--- src/rtl/bomb_pkg.sv ---
// Shared definitions for the bomb game sound path.
//   state_t      : buzzer arbiter states
//   SRC_*        : bit positions of each sound source in the one-hot grant
//   DEF_CLK_HZ   : default system clock frequency
//   prio()       : arbitration rank of a state (higher wins, IDLE lowest)
//   is_burst()   : state plays a fixed-length tone burst
//   grant_of()   : one-hot grant decode of a state
package bomb_pkg;

  localparam int DEF_CLK_HZ = 1_000_000;

  localparam int SRC_ALARM = 0;
  localparam int SRC_MUSIC = 1;
  localparam int SRC_TICK  = 2;
  localparam int SRC_CLICK = 3;

  typedef enum logic [2:0] {
    IDLE,
    ALARM,
    MUSIC,
    TICK,
    CLICK
  } state_t;

  function automatic logic [2:0] prio(state_t s);
    case (s)
      ALARM:   return 3'd4;
      MUSIC:   return 3'd3;
      TICK:    return 3'd2;
      CLICK:   return 3'd1;
      default: return 3'd0;
    endcase
  endfunction

  function automatic logic is_burst(state_t s);
    return (s == ALARM) || (s == TICK) || (s == CLICK);
  endfunction

  function automatic logic [3:0] grant_of(state_t s);
    logic [3:0] g;
    g = '0;
    case (s)
      ALARM:   g[SRC_ALARM] = 1'b1;
      MUSIC:   g[SRC_MUSIC] = 1'b1;
      TICK:    g[SRC_TICK]  = 1'b1;
      CLICK:   g[SRC_CLICK] = 1'b1;
      default: g = '0;
    endcase
    return g;
  endfunction

endpackage

--- src/rtl/buzzer_arbiter_tone_gen.sv ---
// Square-wave tone generator shared by all burst sources.
//   clk, rst : clock, synchronous active-high reset
//   load     : restart the tone with wave low (state entry or retrigger)
//   half     : half-period in clock cycles (must be >= 2)
//   wave     : toggle flop output
// The arbiter registers wave once more into the buzzer pad flop, so the first
// half-period is preloaded one cycle short; the pad then rises exactly `half`
// cycles after the load edge and toggles every `half` cycles after that.
module tone_gen #(
  parameter int W = 9
) (
  input  logic         clk,
  input  logic         rst,
  input  logic         load,
  input  logic [W-1:0] half,
  output logic         wave
);

  logic [W-1:0] cnt;

  // NOTE: clocked state uses non-blocking assignments so every flop samples
  // pre-edge values regardless of process ordering.
  always_ff @(posedge clk) begin
    if (rst) begin
      cnt  <= '0;
      wave <= 1'b0;
    end else if (load) begin
      cnt  <= half - W'(2);
      wave <= 1'b0;
    end else if (cnt == '0) begin
      cnt  <= half - W'(1);
      wave <= ~wave;
    end else begin
      cnt  <= cnt - W'(1);
    end
  end

endmodule

--- src/rtl/buzzer_arbiter.sv ---
// Fixed-priority, preemptive owner of the single buzzer pad.
//   clk, rst    : clock, synchronous active-high reset
//   mute        : forces buzzer low, arbitration unaffected
//   alarm_req   : pulse, wrong password (1 kHz burst)
//   music_en    : level, music playing
//   music_wave  : music square wave, passed through while granted
//   tick_req    : pulse, countdown second (2 kHz burst)
//   click_req   : pulse, key click (4 kHz burst)
//   buzzer      : registered pad drive
//   grant       : registered one-hot owner {click, tick, music, alarm}
//   busy        : grant nonzero
module buzzer_arbiter
  import bomb_pkg::*;
#(
  parameter int CLK_HZ     = DEF_CLK_HZ,
  parameter int ALARM_HALF = 500,
  parameter int ALARM_MS   = 300,
  parameter int TICK_HALF  = 250,
  parameter int TICK_MS    = 50,
  parameter int CLICK_HALF = 125,
  parameter int CLICK_MS   = 20
) (
  input  logic       clk,
  input  logic       rst,
  input  logic       mute,
  input  logic       alarm_req,
  input  logic       music_en,
  input  logic       music_wave,
  input  logic       tick_req,
  input  logic       click_req,
  output logic       buzzer,
  output logic [3:0] grant,
  output logic       busy
);

  localparam int ALARM_CYC = ALARM_MS * CLK_HZ / 1000;
  localparam int TICK_CYC  = TICK_MS * CLK_HZ / 1000;
  localparam int CLICK_CYC = CLICK_MS * CLK_HZ / 1000;
  localparam int MAX_AT    = (ALARM_CYC > TICK_CYC) ? ALARM_CYC : TICK_CYC;
  localparam int MAX_CYC   = (MAX_AT > CLICK_CYC) ? MAX_AT : CLICK_CYC;
  localparam int MAX_HAT   = (ALARM_HALF > TICK_HALF) ? ALARM_HALF : TICK_HALF;
  localparam int MAX_HALF  = (MAX_HAT > CLICK_HALF) ? MAX_HAT : CLICK_HALF;
  localparam int DW        = $clog2(MAX_CYC + 1);
  localparam int HW        = $clog2(MAX_HALF + 1);

  state_t          state, base, cand, state_next;
  logic            restart, tone_load, wave, buz_src;
  logic [DW-1:0]   dur, len_sel;
  logic [HW-1:0]   half_sel;

  always_comb begin
    // NOTE: every combinationally assigned signal gets a default first so no
    // path through the block leaves it unassigned (which would infer a latch).
    base       = state;
    cand       = IDLE;
    state_next = state;
    restart    = 1'b0;

    // Where the current owner would go on its own; new requests are then
    // judged against this, so a burst ending and a new request on the same
    // edge hand over with no idle gap. dur == 1 is the last granted cycle.
    case (state)
      ALARM, TICK, CLICK: if (dur == DW'(1)) base = music_en ? MUSIC : IDLE;
      MUSIC:              if (!music_en)     base = IDLE;
      default:            ;
    endcase

    if (alarm_req)      cand = ALARM;
    else if (music_en)  cand = MUSIC;
    else if (tick_req)  cand = TICK;
    else if (click_req) cand = CLICK;

    state_next = base;
    if (prio(cand) > prio(base)) begin
      state_next = cand;
      restart    = is_burst(cand);
    end else if (cand == base && is_burst(base)) begin
      restart    = 1'b1;
    end
  end

  assign tone_load = restart || (state_next != state);

  always_comb begin
    len_sel  = '0;
    half_sel = HW'(ALARM_HALF);
    case (state_next)
      ALARM: begin len_sel = DW'(ALARM_CYC); half_sel = HW'(ALARM_HALF); end
      TICK:  begin len_sel = DW'(TICK_CYC);  half_sel = HW'(TICK_HALF);  end
      CLICK: begin len_sel = DW'(CLICK_CYC); half_sel = HW'(CLICK_HALF); end
      default: ;
    endcase
  end

  // Pad source for the cycle after this edge; a reloading tone starts low.
  always_comb begin
    buz_src = 1'b0;
    if (state_next == MUSIC)                      buz_src = music_wave;
    else if (is_burst(state_next) && !tone_load)  buz_src = wave;
  end

  tone_gen #(.W(HW)) u_tone (
    .clk  (clk),
    .rst  (rst),
    .load (tone_load),
    .half (half_sel),
    .wave (wave)
  );

  always_ff @(posedge clk) begin
    if (rst) begin
      state  <= IDLE;
      grant  <= '0;
      buzzer <= 1'b0;
      dur    <= '0;
    end else begin
      state  <= state_next;
      grant  <= grant_of(state_next);
      buzzer <= mute ? 1'b0 : buz_src;
      if (restart)                   dur <= len_sel;
      else if (!is_burst(state_next)) dur <= '0;
      else                           dur <= dur - DW'(1);
    end
  end

  assign busy = |grant;

endmodule

--- config.mk ---
export PLATFORM = ihp-sg13g2
export DESIGN_NAME = buzzer_arbiter
export DESIGN_NICKNAME = d
export VERILOG_FILES = /design/src/rtl/bomb_pkg.sv /design/src/rtl/buzzer_arbiter_tone_gen.sv /design/src/rtl/buzzer_arbiter.sv
export SDC_FILE = /design/constraint.sdc
export NUM_CORES = 1
export LEC_CHECK = 0
export BUFFER_PORTS_ARGS = -buffer_cell sg13g2_buf_4
export CAP_MARGIN = 25
export CORE_MARGIN = 20
export CORE_UTILIZATION = 45
export DETAILED_ROUTE_END_ITERATION = 10
export GPL_ROUTABILITY_DRIVEN = 0
export PLACE_DENSITY_LB_ADDON = 0.08
export SLEW_MARGIN = 15
export SYNTH_ARGS = -nofsm -noshare
export SYNTH_HDL_FRONTEND = slang
export SYNTH_HIERARCHICAL = 1
export SYNTH_SLANG_ARGS = --single-unit
--- constraint.sdc ---
create_clock -name clk -period 5.16 [get_ports clk]
set_input_delay 1.032 -clock clk [delete_from_list [all_inputs] [get_ports clk]]
set_output_delay 1.032 -clock clk [all_outputs]
set_load 0.005 [all_outputs]
== Word level (Yosys, flattened, before mapping) ==
Cells that the tools add are included.
Storage, ports and cells
  bits in registers: 37
  latch bits: 0
  RAM bits: 0
  bits in read-only memories: 0
  input port bits: 8
  output and inout bits: 6
  logic and storage cells: 71
  memories: 0
Operators by class
  add/sub/neg operators: 4
  multiply operators: 0
  divide/modulo/power cells: 0
  order comparisons: 1
  equality and inequality tests: 19
  shift operators: 0
  multiplexer cells: 25
  bitwise gates (word level): 1
  reductions and logical operators: 15
Operators by type and width (count)
  case mux 19 bit (3 select lines): 1
  2-to-1 mux 19 bit: 2
  == test 3 x 2 -> 1 bit, second input constant: 8
  case mux 3 bit (4 select lines): 2
  2-to-1 mux 3 bit: 7
  == test 19 x 1 -> 1 bit, second input constant: 1
  subtractor 19 x 1 -> 19 bit, second input constant: 1
  2-to-1 mux 9 bit: 2
  case mux 9 bit (2 select lines): 1
  subtractor 9 x 1 -> 9 bit, second input constant: 2
  == test 3 x 1 -> 1 bit, second input constant: 4
  == test 3 bit, second input constant: 4
  logical NOT 9 bit: 1
  subtractor 9 x 2 -> 9 bit, second input constant: 1
  2-to-1 mux 1 bit: 8
  logical OR 1 bit: 7
  case mux 3 bit (2 select lines): 1
  OR reduction 2 bit: 2
  OR reduction 4 bit: 1
  == test 3 bit: 1
  > comparator 3 bit: 1
  != test 3 bit: 1
  OR reduction 3 bit: 1
  logical AND 1 bit: 2
  3 further kinds: 3

== Depth between registers and ports, before layout ==
Gate-level depths: netlist (run 1).
  depth after elaboration: 14
  gate-level depth with buffers: 16
  mapped depth without buffers: 15

== Hierarchy ==
Netlist (run 1), hierarchy kept.
By module, submodules not included
  buzzer_arbiter: instances 1, cells an instance 225, area each 3242.3 sq um, sequential area each 1322.7 sq um
  tone_gen: instances 1, cells an instance 101, area each 1431.5 sq um, sequential area each 489.9 sq um

== Worst setup path before layout (run 1) ==
No wires, ideal clock.
  kind: in2reg
  from: in music_en
  to: reg u_tone.cnt[7]
  arrival: 2800 ps
  data required time: 5021 ps
  path slack: 2221 ps
  cell stages on the path: 16
  buffers on the path: 1
  cell sequence: buf_1 -> inv_1 -> nor2_1 -> a221oi_1 -> and3_1 -> a21o_1 -> nand2_1 -> nand2_2 -> inv_4 -> nor2_1 -> inv_1 -> nor4_1 -> nor3_1 -> nor4_2 -> nor2_1 -> a221oi_1
Between the ends
  longest elaborated chain between the ends: 12
  elaborated cells between the ends (all ways): 35
  those cells by class: add/sub (2); order compare (1); eq/ne (12); mux (14); reduce/logical (6)
Ends and longest elaborated chain
  start, declared: line buzzer_arbiter.sv:27  | input logic music_en,
  2-to-1 mux 2 bit: line buzzer_arbiter.sv:63  | ALARM, TICK, CLICK: if (dur == DW'(1)) base = music_en ? MUSIC : IDLE;
  2-to-1 mux 3 bit: line buzzer_arbiter.sv:63
  case mux 3 bit (2 select lines): line buzzer_arbiter.sv:62  | case (state)
  == test 3 bit, or another cell as far along: line bomb_pkg.sv:26  | case (s)
  case mux 3 bit (4 select lines): line bomb_pkg.sv:26
  > comparator 3 bit: line buzzer_arbiter.sv:74  | if (prio(cand) > prio(base)) begin
  2-to-1 mux 3 bit (*): line buzzer_arbiter.sv:74
  == test 3 bit or == test 3 x 2 -> 1 bit (tied branches): line buzzer_arbiter.sv:87  | case (state_next)
  case mux 9 bit (2 select lines) (*): line buzzer_arbiter.sv:87
  via half_sel[7]: line buzzer_arbiter.sv:49  | logic [HW-1:0] half_sel;
  subtractor 9 x 1 -> 9 bit: line buzzer_arbiter_tone_gen.sv:31  | cnt <= half - W'(1);
  2-to-1 mux 9 bit: line buzzer_arbiter_tone_gen.sv:30  | end else if (cnt == '0) begin
  2-to-1 mux 9 bit (*): line buzzer_arbiter_tone_gen.sv:27  | end else if (load) begin
  end signal, assigned: line buzzer_arbiter_tone_gen.sv:28  | cnt <= half - W'(2);
  end signal, assigned: line buzzer_arbiter_tone_gen.sv:31
  end signal, assigned: line buzzer_arbiter_tone_gen.sv:34  | cnt <= cnt - W'(1);
  end, declared: line buzzer_arbiter_tone_gen.sv:19  | logic [W-1:0] cnt;
Mark *: on every way through the listed nets, which the timed path passes. The rest lies on a longest branch.
A chain may end at the register's enable or synchronous reset.

== Worst setup path after layout (run 1) ==
Same ends and word-level chain as after synthesis.

==> results.py, run 1 <==
metrics = {
    "timing": {
        "relSlewSlack_pct": 85.4,
        "finalCritPeriodShare_pct": 60.3,
        "finalHoldViolations": 0,
        "tightestPinTransition_ps": 367,
        "fin_tns_setup_ps": 0,
        "final_max_slew_viol_count": 0,
        "timing.fmax_mhz": 321,
        "rsz0062_at_grt": "false",
        "finalClockSkew_ps": 6.29,
        "setup_viol": 0,
        "drv_fanout": 0,
        "period_needed_ps": 3110,
    },
    "clocking": {
        "clock_latency_ps": 220,
        "cts_resized": 0,
        "postCtsSetupBuffers": 0,
        "h-tree-depth": 3,
        "cts_buffers": 9,
        "clkSinkCount": 37,
        "cts_buffer_depth": 2,
        "cts_hold_buf": 0,
        "cts_tree": "built",
        "cts-root-buf": "buf_4",
        "clkTransAtPathRegs_ps": 50,
    },
    "grt": {
        "overflow": 0,
        "grt_pass1_vias": 2387,
        "grt_use_total_pct": 6.18,
        "grt_pass1_wl_um": 14200,
        "grt_max_degree": 9,
        "antenna_found_initial": 0,
    },
    "setup_path": {
        "path_class": "in -> reg",
        "cp.required_ps": 5250,
        "crit_path_max_fanout": 8,
        "ff2ff_setup_slack_ps": 2440,
        "start_kind": "input port",
        "critPathArrivalTime_ps": 3200,
        "cp-end-kind": "flop",
    },
    "power_and_ir_drop": {
        "vdd_drop_max_uv": 1640,
        "power-per-cell-area_nw_per_um2": 132,
        "leakage_nw": 301,
    },
    "logic_synthesis": {
        "syn_area_sq_um": 4670,
        "synth_area_leaders": "dfrbpq_1 (39%), o21ai_1 (6.2%), nor2_1 (5.9%), nor3_1 (4.3%), a21oi_1 (4.1%)",
        "yosysSeqAreaShare_pct": 38.8,
        "yosys.area.top_type": "dfrbpq_1",
        "syn_inst": 326,
        "synth.avg_cell_area_sq_um": 14.3,
        "synth_cell_type_count": 35,
        "synth_top_area_share_pct": 38.8,
        "ys_seq_elements": 37,
        "yosysWarnings": 4,
    },
    "drt": {
        "metal2_length_um": 4930,
        "avgRoutedWirePerCell_um": 21.1,
        "dr_total_vias": 2367,
        "route.detailed.drc": 0,
        "firstDrtPassIters": 4,
        "wl_um": 8490,
        "routed-wl-metal4_um": 169,
        "viasPerCell": 5.89,
        "antenna_left": 0,
        "drt_iter0_markers": 143,
        "route.metal3.wl_um": 3390,
    },
    "die": {
        "die_h_um": 142,
        "die_area_sq_um": 20100,
        "core_region_area_sq_um": 9950,
        "initial_core_util_pct": 47.0,
        "die_w_um": 142,
        "rows": 26,
        "io_pins": 14,
        "taps": 0,
    },
    "layout": {
        "finish.utilization_pct": 53.8,
        "nNetsFinal": 409,
        "multi_input_area_sq_um": 2670,
        "design_area_sq_um": 5360,
        "register_area_sq_um": 1810,
        "drive_gt1_share_pct": 7.21,
        "antenna_cells": 0,
        "num-fill-cells": 608,
        "synthToLayoutAreaGrowth_pct": 14.7,
    },
    "placed_design": {
        "place_area_sq_um": 5210,
        "numPortBuffers": 13,
        "dpl.hpwl_um": 6750,
    },
    "run": {
        "cap_violations": 0,
    },
    "worst_hold_path": {
        "hp-class": "reg -> reg",
    },
    "run_status": {
        "status": "complete, no violations",
    },
}
==> kinds of logic after synthesis <==
kind of cell,count (synthesis),share of synthesized area [%]
flops,37,38.8
compound gates,72,15.7
buf+inv,24,3.80
simple gates,162,32.1
other cells,2,0.311
mux,4,1.55
xor+xnor,25,7.76
==> power breakdown <==
group | switching, mW | internal [mW]
Clock | 0.0660 | 0.0656
Combinational | 0.0815 | 0.0615
Sequential | 0.0158 | 0.418
Total | 0.163 | 0.545
==> sequential cells by signal (all words and copies together), names as in the netlist <==
name,cells
dur,19
state,3
grant,4
buzzer,1
u_tone/wave,1
u_tone/cnt,9
==> cells in the mapped netlist <==
master and number:
a22oi_1 3, nor2b_1 14, nor2_1 38, inv_1 11
a21oi_1 21, nand3b_1 4, tiehi 2, xor2_1 12
buf_8 1, and3_1 4, and2_1 5, or2_2 2
nor4_1 7, nand3_1 8, buf_1 9, inv_4 1
nand2b_1 10, o21ai_1 32, or4_1 6, buf_2 2
xnor2_1 13, nor4_2 1, and4_1 1, a21oi_2 1
nor3_1 22, nand4_1 6, a21o_1 7, a221oi_1 8
nand2_2 1, or2_1 8, or3_1 5, nand2_1 19
nor3_2 1, dfrbpq_1 37, mux2_1 4
==> through the flow <==
step	instances	setup WS (ps)	power [mW]	hold WS, ps
finish	402	2050	0.709	313
global route	402	1890	0.743	347
CTS	402	2100	0.712	320
detailed placement	390	1870	0.579	309
global placement	390	1990	0.578	304
floorplan	375	2220	0.545	281
==> critical path, stage by stage <==
cell and delay (ps):
buf_4 60, buf_1 130, inv_1 120, nor2_1 60
a221oi_1 180, and3_1 220, a21o_1 120, nand2_1 60
nand2_2 90, inv_4 40, nor2_1 130, inv_1 130
nor4_1 280, nor3_1 130, nor4_2 190, nor2_1 70
a221oi_1 140
==> final timing paths <==
| path | startpoint | cells past startpoint | to |
|---|---|---|---|
| setup / recovery | music_en | 17 | u_tone/cnt[7] |
| hold / removal | u_tone/wave | 2 | buzzer |
| setup reg to reg | dur[1] | 16 | u_tone/cnt[7] |
| hold reg to reg | u_tone/wave | 2 | buzzer |
==> metal layers <==
metal / global-route usage (%) / share of wire, %
Metal2: 16.8 / 58
Metal5: 0 / 0
Metal4: 0 / 2.0
Metal3: 8.96 / 40
==> final cells by class <==
| cell class | count | share of cell area, % |
|---|---|---|
| clock inverter | 3 | 0.305 |
| tie | 51 | 6.91 |
| timing repair buffer | 27 | 5.42 |
| inverter | 12 | 1.32 |
| sequential | 37 | 33.8 |
| clock buffer | 9 | 2.44 |
| multi-input combinational | 263 | 49.8 |
==> placed cells by master (no fill, tap or decap), drive strengths merged <==
cell | Yosys | routed
xnor2 | 13 | 13
or3 | 5 | 5
a21oi | 22 | 22
and4 | 1 | 1
nor2b | 14 | 14
nor2 | 38 | 38
and3 | 4 | 4
nand2 | 20 | 20
nor3 | 23 | 23
a221oi | 8 | 8
nand4 | 6 | 6
inv | 12 | 15
a22oi | 3 | 3
a21o | 7 | 7
dfrbpq | 37 | 37
o21ai | 32 | 32
nand3 | 8 | 8
or2 | 10 | 10
nand2b | 10 | 10
buf | 12 | 36
tiehi | 2 | 51
xor2 | 12 | 12
nand3b | 4 | 4
nor4 | 8 | 8
and2 | 5 | 5
mux2 | 4 | 4
or4 | 6 | 6
Power figures use the tool's default switching activity.
==> inputs of run 2 (changes only) <==
--- a/config.mk
+++ b/config.mk
@@ -5,6 +5,7 @@
 export SDC_FILE = /design/constraint.sdc
 export NUM_CORES = 1
 export LEC_CHECK = 0
+export ABC_AREA = 1
 export BUFFER_PORTS_ARGS = -buffer_cell sg13g2_buf_4
 export CAP_MARGIN = 25
 export CORE_MARGIN = 20
==> constraint.sdc (replaced) <==
create_clock -name clk -period 3.2 [get_ports clk]
set_input_delay 0.64 -clock clk [delete_from_list [all_inputs] [get_ports clk]]
set_output_delay 0.64 -clock clk [all_outputs]
set_load 0.005 [all_outputs]
==> run 2 against run 1 <==
Compared with the run above:
- first-iteration DRC count down 38%
- non-clock buffer count down 6
- worst setup slack worse by 1700 ps
- sequential cell count unchanged
- via count down 9.5%
- power up 77%
- combinational power up 120%
- largest power group unchanged
- global-route usage down 0.60 points
==> results.py, run 2 <==
metrics = {
    "drt": {
        "firstDrtPassIters": 4,
        "routed-wl-metal4_um": 165,
        "avgRoutedWirePerCell_um": 19.1,
        "dr_total_vias": 2142,
        "viasPerCell": 5.48,
        "wl_um": 7450,
        "metal2_length_um": 4050,
        "antenna_left": 0,
        "route.metal3.wl_um": 3240,
        "route.detailed.drc": 0,
        "drt_iter0_markers": 89,
    },
    "clocking": {
        "postCtsSetupBuffers": 0,
        "cts-root-buf": "buf_4",
        "clock_latency_ps": 230,
        "cts_hold_buf": 0,
        "clkTransAtPathRegs_ps": 40,
        "cts_buffer_depth": 2,
        "cts_resized": 0,
        "cts_buffers": 9,
        "clkSinkCount": 37,
        "cts_tree": "built",
        "h-tree-depth": 3,
    },
    "die": {
        "initial_core_util_pct": 47.1,
        "die_w_um": 139,
        "io_pins": 14,
        "die_h_um": 139,
        "core_region_area_sq_um": 9300,
        "die_area_sq_um": 19200,
        "taps": 0,
        "rows": 25,
    },
    "timing": {
        "final_max_slew_viol_count": 0,
        "setup_viol": 0,
        "period_needed_ps": 2870,
        "tightestPinTransition_ps": 367,
        "rsz0062_at_grt": "false",
        "fin_tns_setup_ps": 0,
        "finalClockSkew_ps": 6.59,
        "setup_ws_ps": 327,
        "drv_fanout": 0,
        "timing.fmax_mhz": 348,
        "finalCritPeriodShare_pct": 89.8,
        "finalHoldViolations": 0,
        "relSlewSlack_pct": 85.4,
        "timing.hold.ws_ps": 334,
    },
    "grt": {
        "grt_pass1_wl_um": 12300,
        "overflow": 0,
        "antenna_found_initial": 0,
        "grt_max_degree": 9,
        "grt_pass1_vias": 2180,
        "grt_use_total_pct": 5.59,
    },
    "power_and_ir_drop": {
        "leakage_nw": 281,
        "vdd_drop_max_uv": 2530,
        "clkPwrFrac_pct": 17.4,
        "power_frac_comb_pct": 24.9,
        "p_sw_share_pct": 26.0,
        "sequentialPowerShare_pct": 57.7,
        "total_power_mw": 1.26,
        "power-per-cell-area_nw_per_um2": 248,
        "internal_power_mw": 0.929,
        "p_switching_mw": 0.326,
    },
    "worst_hold_path": {
        "min_to": "dur[13]",
        "hp-class": "reg -> reg",
        "hp-start": "dur[13]",
        "hold_depth": 2,
    },
    "logic_synthesis": {
        "synthFlopType": "dfrbpq_1",
        "ys_seq_elements": 37,
        "yosysSeqAreaShare_pct": 41.4,
        "synth_common_cells": "dfrbpq_1 (37), inv_1 (37), nand2_1 (34), nor2_1 (31), a21oi_1 (25)",
        "synth_top_area_share_pct": 41.4,
        "syn_inst": 317,
        "synth_cell_type_count": 30,
        "synth_area_leaders": "dfrbpq_1 (41%), nand2_1 (5.6%), a21oi_1 (5.2%), nor2_1 (5.1%), o21ai_1 (4.8%)",
        "yosys.area.top_type": "dfrbpq_1",
        "synth.avg_cell_area_sq_um": 13.8,
        "yosysWarnings": 4,
        "syn_area_sq_um": 4380,
    },
    "run_status": {
        "status": "complete, no violations",
    },
    "setup_path": {
        "crit_path_top_delay_cell": "dfrbpq_1",
        "cp_cell_sequence": "inv_4 -> nor2_2 -> nand3_1 -> nor2_1 -> nand2_1 -> nand2_1 -> nand2_2 -> nand2_2 -> nand3_1 -> o21ai_1 -> nand2_2 -> nand2_1 -> nand2_1 -> nand3_1 -> inv_1 -> nor2_1 -> inv_1 -> a21oi_1 -> nand4_1 -> nor3_2 -> nand3_1 -> nand2_1 -> nor2b_2 -> nor2b_2",
        "cp-end-kind": "flop",
        "cpMostUsedCell": "nand2_1",
        "path_depth": 24,
        "path_delay_family": "simple AND/OR/NAND/NOR gates",
        "r2r_end": "u_tone/cnt[8]",
        "crit_buf_inv": 3,
        "crit_path_max_incr_delay_ps": 250,
        "start_kind": "flop",
        "path_class": "reg -> reg",
        "crit_path_max_fanout": 7,
        "timing.rr.start": "dur[0]",
        "ff2ff_setup_slack_ps": 330,
        "r2r.worst_path.cells": 24,
        "cp.required_ps": 3310,
        "critPathArrivalTime_ps": 2980,
    },
    "layout": {
        "nNetsFinal": 398,
        "antenna_cells": 0,
        "biggestRegsByFlops": "dur: 19 flops, u_tone/cnt: 9 flops, grant: 4 flops",
        "synthToLayoutAreaGrowth_pct": 15.8,
        "finish.utilization_pct": 54.5,
        "drive_gt1_share_pct": 17.9,
        "regMostFlops": "dur",
        "largest_reg_flops": 19,
        "num-fill-cells": 559,
        "layout.cells.most_common": "tiehi",
        "final_cell_mix": "tiehi (46), inv_1 (40), dfrbpq_1 (37)",
    },
    "placed_design": {
        "dpl.hpwl_um": 5830,
        "numPortBuffers": 13,
        "pre_cts_slack_ps": 234,
    },
    "run": {
        "cap_violations": 0,
    },
}
run 2: changes by cell type in the layout (fill, tap and decap cells not counted), sizes merged, moves of 9 or more:
| cell | change |
|---|---|
| nor3 | -10 |
| nand3 | +13 |
| o21ai | -9 |
| nand2 | +25 |
| or2 | -10 |
| inv | +31 |
| nor2 | +9 |
run 2: power groups by stage:
stage          combinational (mW)  clock [mW]  sequential [mW]
6_report                    0.313       0.218            0.725
5_1_grt                     0.348       0.244            0.729
4_1_cts                     0.312       0.229            0.725
3_5_place_dp                0.309           0            0.732
3_3_place_gp                0.309           0            0.732
2_1_floorplan               0.245           0            0.723
run 2: worst max-delay path by stage:
stage              from             to  slack (ps)
2_1_floorplan  music_en  u_tone/cnt[8]         530
3_3_place_gp   music_en  u_tone/cnt[8]         380
3_5_place_dp   music_en  u_tone/cnt[8]         230
4_1_cts          dur[0]  u_tone/cnt[8]         350
5_1_grt          dur[0]  u_tone/cnt[8]          20
6_report         dur[0]  u_tone/cnt[8]         330
run 2: tightest hold or removal path: stages, from the launching register on:
cell	delay, ps
dfrbpq_1	200
o21ai_1	50
a21oi_1	50
run 2: through the flow:
step	cell area (sq um)	cells
detailed placement	4920	379
floorplan	4700	361
global placement	4920	379
CTS	5070	391
global route	5070	391
finish	5070	391
run 2: layout make-up:
| class | count | area [sq um] | share of cell area, % |
|---|---|---|---|
| Clock inverter | 3 | 16.3 | 0.322 |
| Inverter | 43 | 249 | 4.90 |
| Multi-Input combinational cell | 232 | 2280 | 45.0 |
| Sequential cell | 37 | 1810 | 35.7 |
| Tie cell | 46 | 334 | 6.58 |
| Clock buffer | 9 | 131 | 2.58 |
| Timing Repair Buffer | 21 | 249 | 4.90 |
run 2: kinds of logic (layout without fill, tap and decap cells):
logic type      count (synthesis)  count (layout)  synth area share (%)
flops                          37              37                  41.4
other cells                     2              46                 0.331
buf+inv                        46              76                  6.21
simple gates                  153             153                  32.0
compound gates                 58              58                  13.1
xor+xnor                       21              21                  6.96
run 2: routing by layer:
metal,GRT usage [%],vias up,part of all wire (%)
Metal2,14.3,925,54
Metal4,0,0,2.2
Metal1,-,1171,-
Metal3,8.73,46,44
Metal5,0,-,0
==> inputs of run 3 (changes only) <==
--- a/config.mk
+++ b/config.mk
@@ -12,6 +12,7 @@
 export CORE_UTILIZATION = 45
 export DETAILED_ROUTE_END_ITERATION = 10
 export GPL_ROUTABILITY_DRIVEN = 0
+export MAX_ROUTING_LAYER = Metal4
 export PLACE_DENSITY_LB_ADDON = 0.08
 export SLEW_MARGIN = 15
 export SYNTH_ARGS = -nofsm -noshare
==> run 3 against run 2 <==
Compared with the run above:
- sequential power about the same
- sequential cell count stayed put
- maximum frequency increased by 0.38%
- largest cell class unchanged
- first-iteration DRC count decreased by 3.4%
- largest power group unchanged
- count of clock-buffer cells in the layout is the same
==> results.py, run 3 (synthesis results as in run 2) <==
metrics = {
    "timing": {
        "tightestPinTransition_ps": 369,
        "relSlewSlack_pct": 85.3,
        "timing.hold.ws_ps": 334,
        "drv_fanout": 0,
        "rsz0062_at_grt": "false",
        "setup_ws_ps": 338,
        "setup_viol": 0,
        "fin_tns_setup_ps": 0,
        "finalClockSkew_ps": 5.90,
        "finalHoldViolations": 0,
        "period_needed_ps": 2860,
        "finalCritPeriodShare_pct": 89.4,
        "final_max_slew_viol_count": 0,
        "timing.fmax_mhz": 349,
    },
    "grt": {
        "grt_pass1_vias": 2193,
        "grt_max_degree": 9,
        "overflow": 0,
        "grt_pass1_wl_um": 12400,
        "grt_use_total_pct": 7.80,
        "antenna_found_initial": 0,
    },
    "clocking": {
        "cts_hold_buf": 0,
        "cts-root-buf": "buf_4",
        "cts_buffers": 9,
        "cts_tree": "built",
        "postCtsSetupBuffers": 0,
        "clkSinkCount": 37,
        "cts_resized": 0,
        "h-tree-depth": 3,
        "cts_buffer_depth": 2,
        "clock_latency_ps": 230,
        "clkTransAtPathRegs_ps": 40,
    },
    "layout": {
        "layout.cells.most_common": "tiehi",
        "biggestRegsByFlops": "dur: 19 flops, u_tone/cnt: 9 flops, grant: 4 flops",
        "drive_gt1_share_pct": 17.9,
        "nNetsFinal": 398,
        "final_cell_mix": "tiehi (46), inv_1 (40), dfrbpq_1 (37)",
        "antenna_cells": 0,
        "regMostFlops": "dur",
        "largest_reg_flops": 19,
        "synthToLayoutAreaGrowth_pct": 15.8,
        "num-fill-cells": 559,
    },
    "setup_path": {
        "cp.required_ps": 3320,
        "crit_path_top_delay_cell": "dfrbpq_1",
        "path_class": "reg -> reg",
        "path_delay_family": "simple AND/OR/NAND/NOR gates",
        "crit_buf_inv": 3,
        "cp-end-kind": "flop",
        "critPathArrivalTime_ps": 2980,
        "crit_path_max_incr_delay_ps": 250,
        "crit_path_max_fanout": 7,
        "cp_cell_sequence": "inv_4 -> nor2_2 -> nand3_1 -> nor2_1 -> nand2_1 -> nand2_1 -> nand2_2 -> nand2_2 -> nand3_1 -> o21ai_1 -> nand2_2 -> nand2_1 -> nand2_1 -> nand3_1 -> inv_1 -> nor2_1 -> inv_1 -> a21oi_1 -> nand4_1 -> nor3_2 -> nand2_2 -> nand2b_2 -> nor2b_2 -> nor2b_2",
        "start_kind": "flop",
    },
    "drt": {
        "antenna_left": 0,
        "viasPerCell": 5.43,
        "drt_iter0_markers": 86,
        "avgRoutedWirePerCell_um": 19.1,
        "firstDrtPassIters": 4,
        "wl_um": 7450,
        "route.detailed.drc": 0,
        "dr_total_vias": 2122,
    },
    "power_and_ir_drop": {
        "vdd_drop_max_uv": 2530,
        "power-per-cell-area_nw_per_um2": 248,
        "leakage_nw": 281,
    },
    "die": {
        "rows": 25,
        "io_pins": 14,
        "die_w_um": 139,
        "taps": 0,
        "die_h_um": 139,
        "core_region_area_sq_um": 9300,
        "initial_core_util_pct": 47.1,
        "die_area_sq_um": 19200,
    },
    "placed_design": {
        "pre_cts_slack_ps": 234,
        "dpl.hpwl_um": 5830,
        "numPortBuffers": 13,
    },
    "worst_hold_path": {
        "hp-class": "reg -> reg",
    },
    "run_status": {
        "status": "complete, no violations",
    },
    "run": {
        "cap_violations": 0,
    },
}
-- run 3: power by group --
| group | internal [mW] | total, mW | switching (mW) |
|---|---|---|---|
| Combinational | 0.129 | 0.313 | 0.183 |
| Sequential | 0.694 | 0.725 | 0.0306 |
| Clock | 0.106 | 0.218 | 0.112 |
-- run 3: worst min-delay path: stages (launching register included) --
cell	delay [ps]
dfrbpq_1	200
o21ai_1	50
a21oi_1	50
-- run 3: worst paths after layout --
kind / from / end / slack, ps / cells past startpoint
setup / recovery: dur[0] / u_tone/cnt[8] / 340 / 24
hold / removal: dur[13] / dur[13] / 330 / 2
setup reg to reg: dur[0] / u_tone/cnt[8] / 340 / 24
hold reg to reg: dur[13] / dur[13] / 330 / 2
-- run 3: through the flow --
step | utilization [%] | instances | instance area [sq um] | power [mW]
5_1_grt | 54.5 | 391 | 5070 | 1.32
4_1_cts | 54.5 | 391 | 5070 | 1.27
6_report | 54.5 | 391 | 5070 | 1.26
2_1_floorplan | - | 361 | 4700 | 0.968
3_5_place_dp | 53.0 | 379 | 4920 | 1.04
3_3_place_gp | 53.0 | 379 | 4920 | 1.04
-- run 3: final cells by class --
cell class                      instances  area (sq um)  area share (%)
Multi-Input combinational cell        232          2280            45.0
Sequential cell                        37          1810            35.7
Tie cell                               46           334            6.58
Timing Repair Buffer                   21           249            4.90
Inverter                               43           249            4.90
Clock buffer                            9           131            2.58
Clock inverter                          3          16.3           0.322
-- run 3: per-layer routing --
| layer | wire length, um | track usage (%) |
|---|---|---|
| Metal5 | 0 | - |
| Metal4 | 128 | 0 |
| Metal3 | 3210 | 8.68 |
| Metal2 | 4110 | 14.4 |
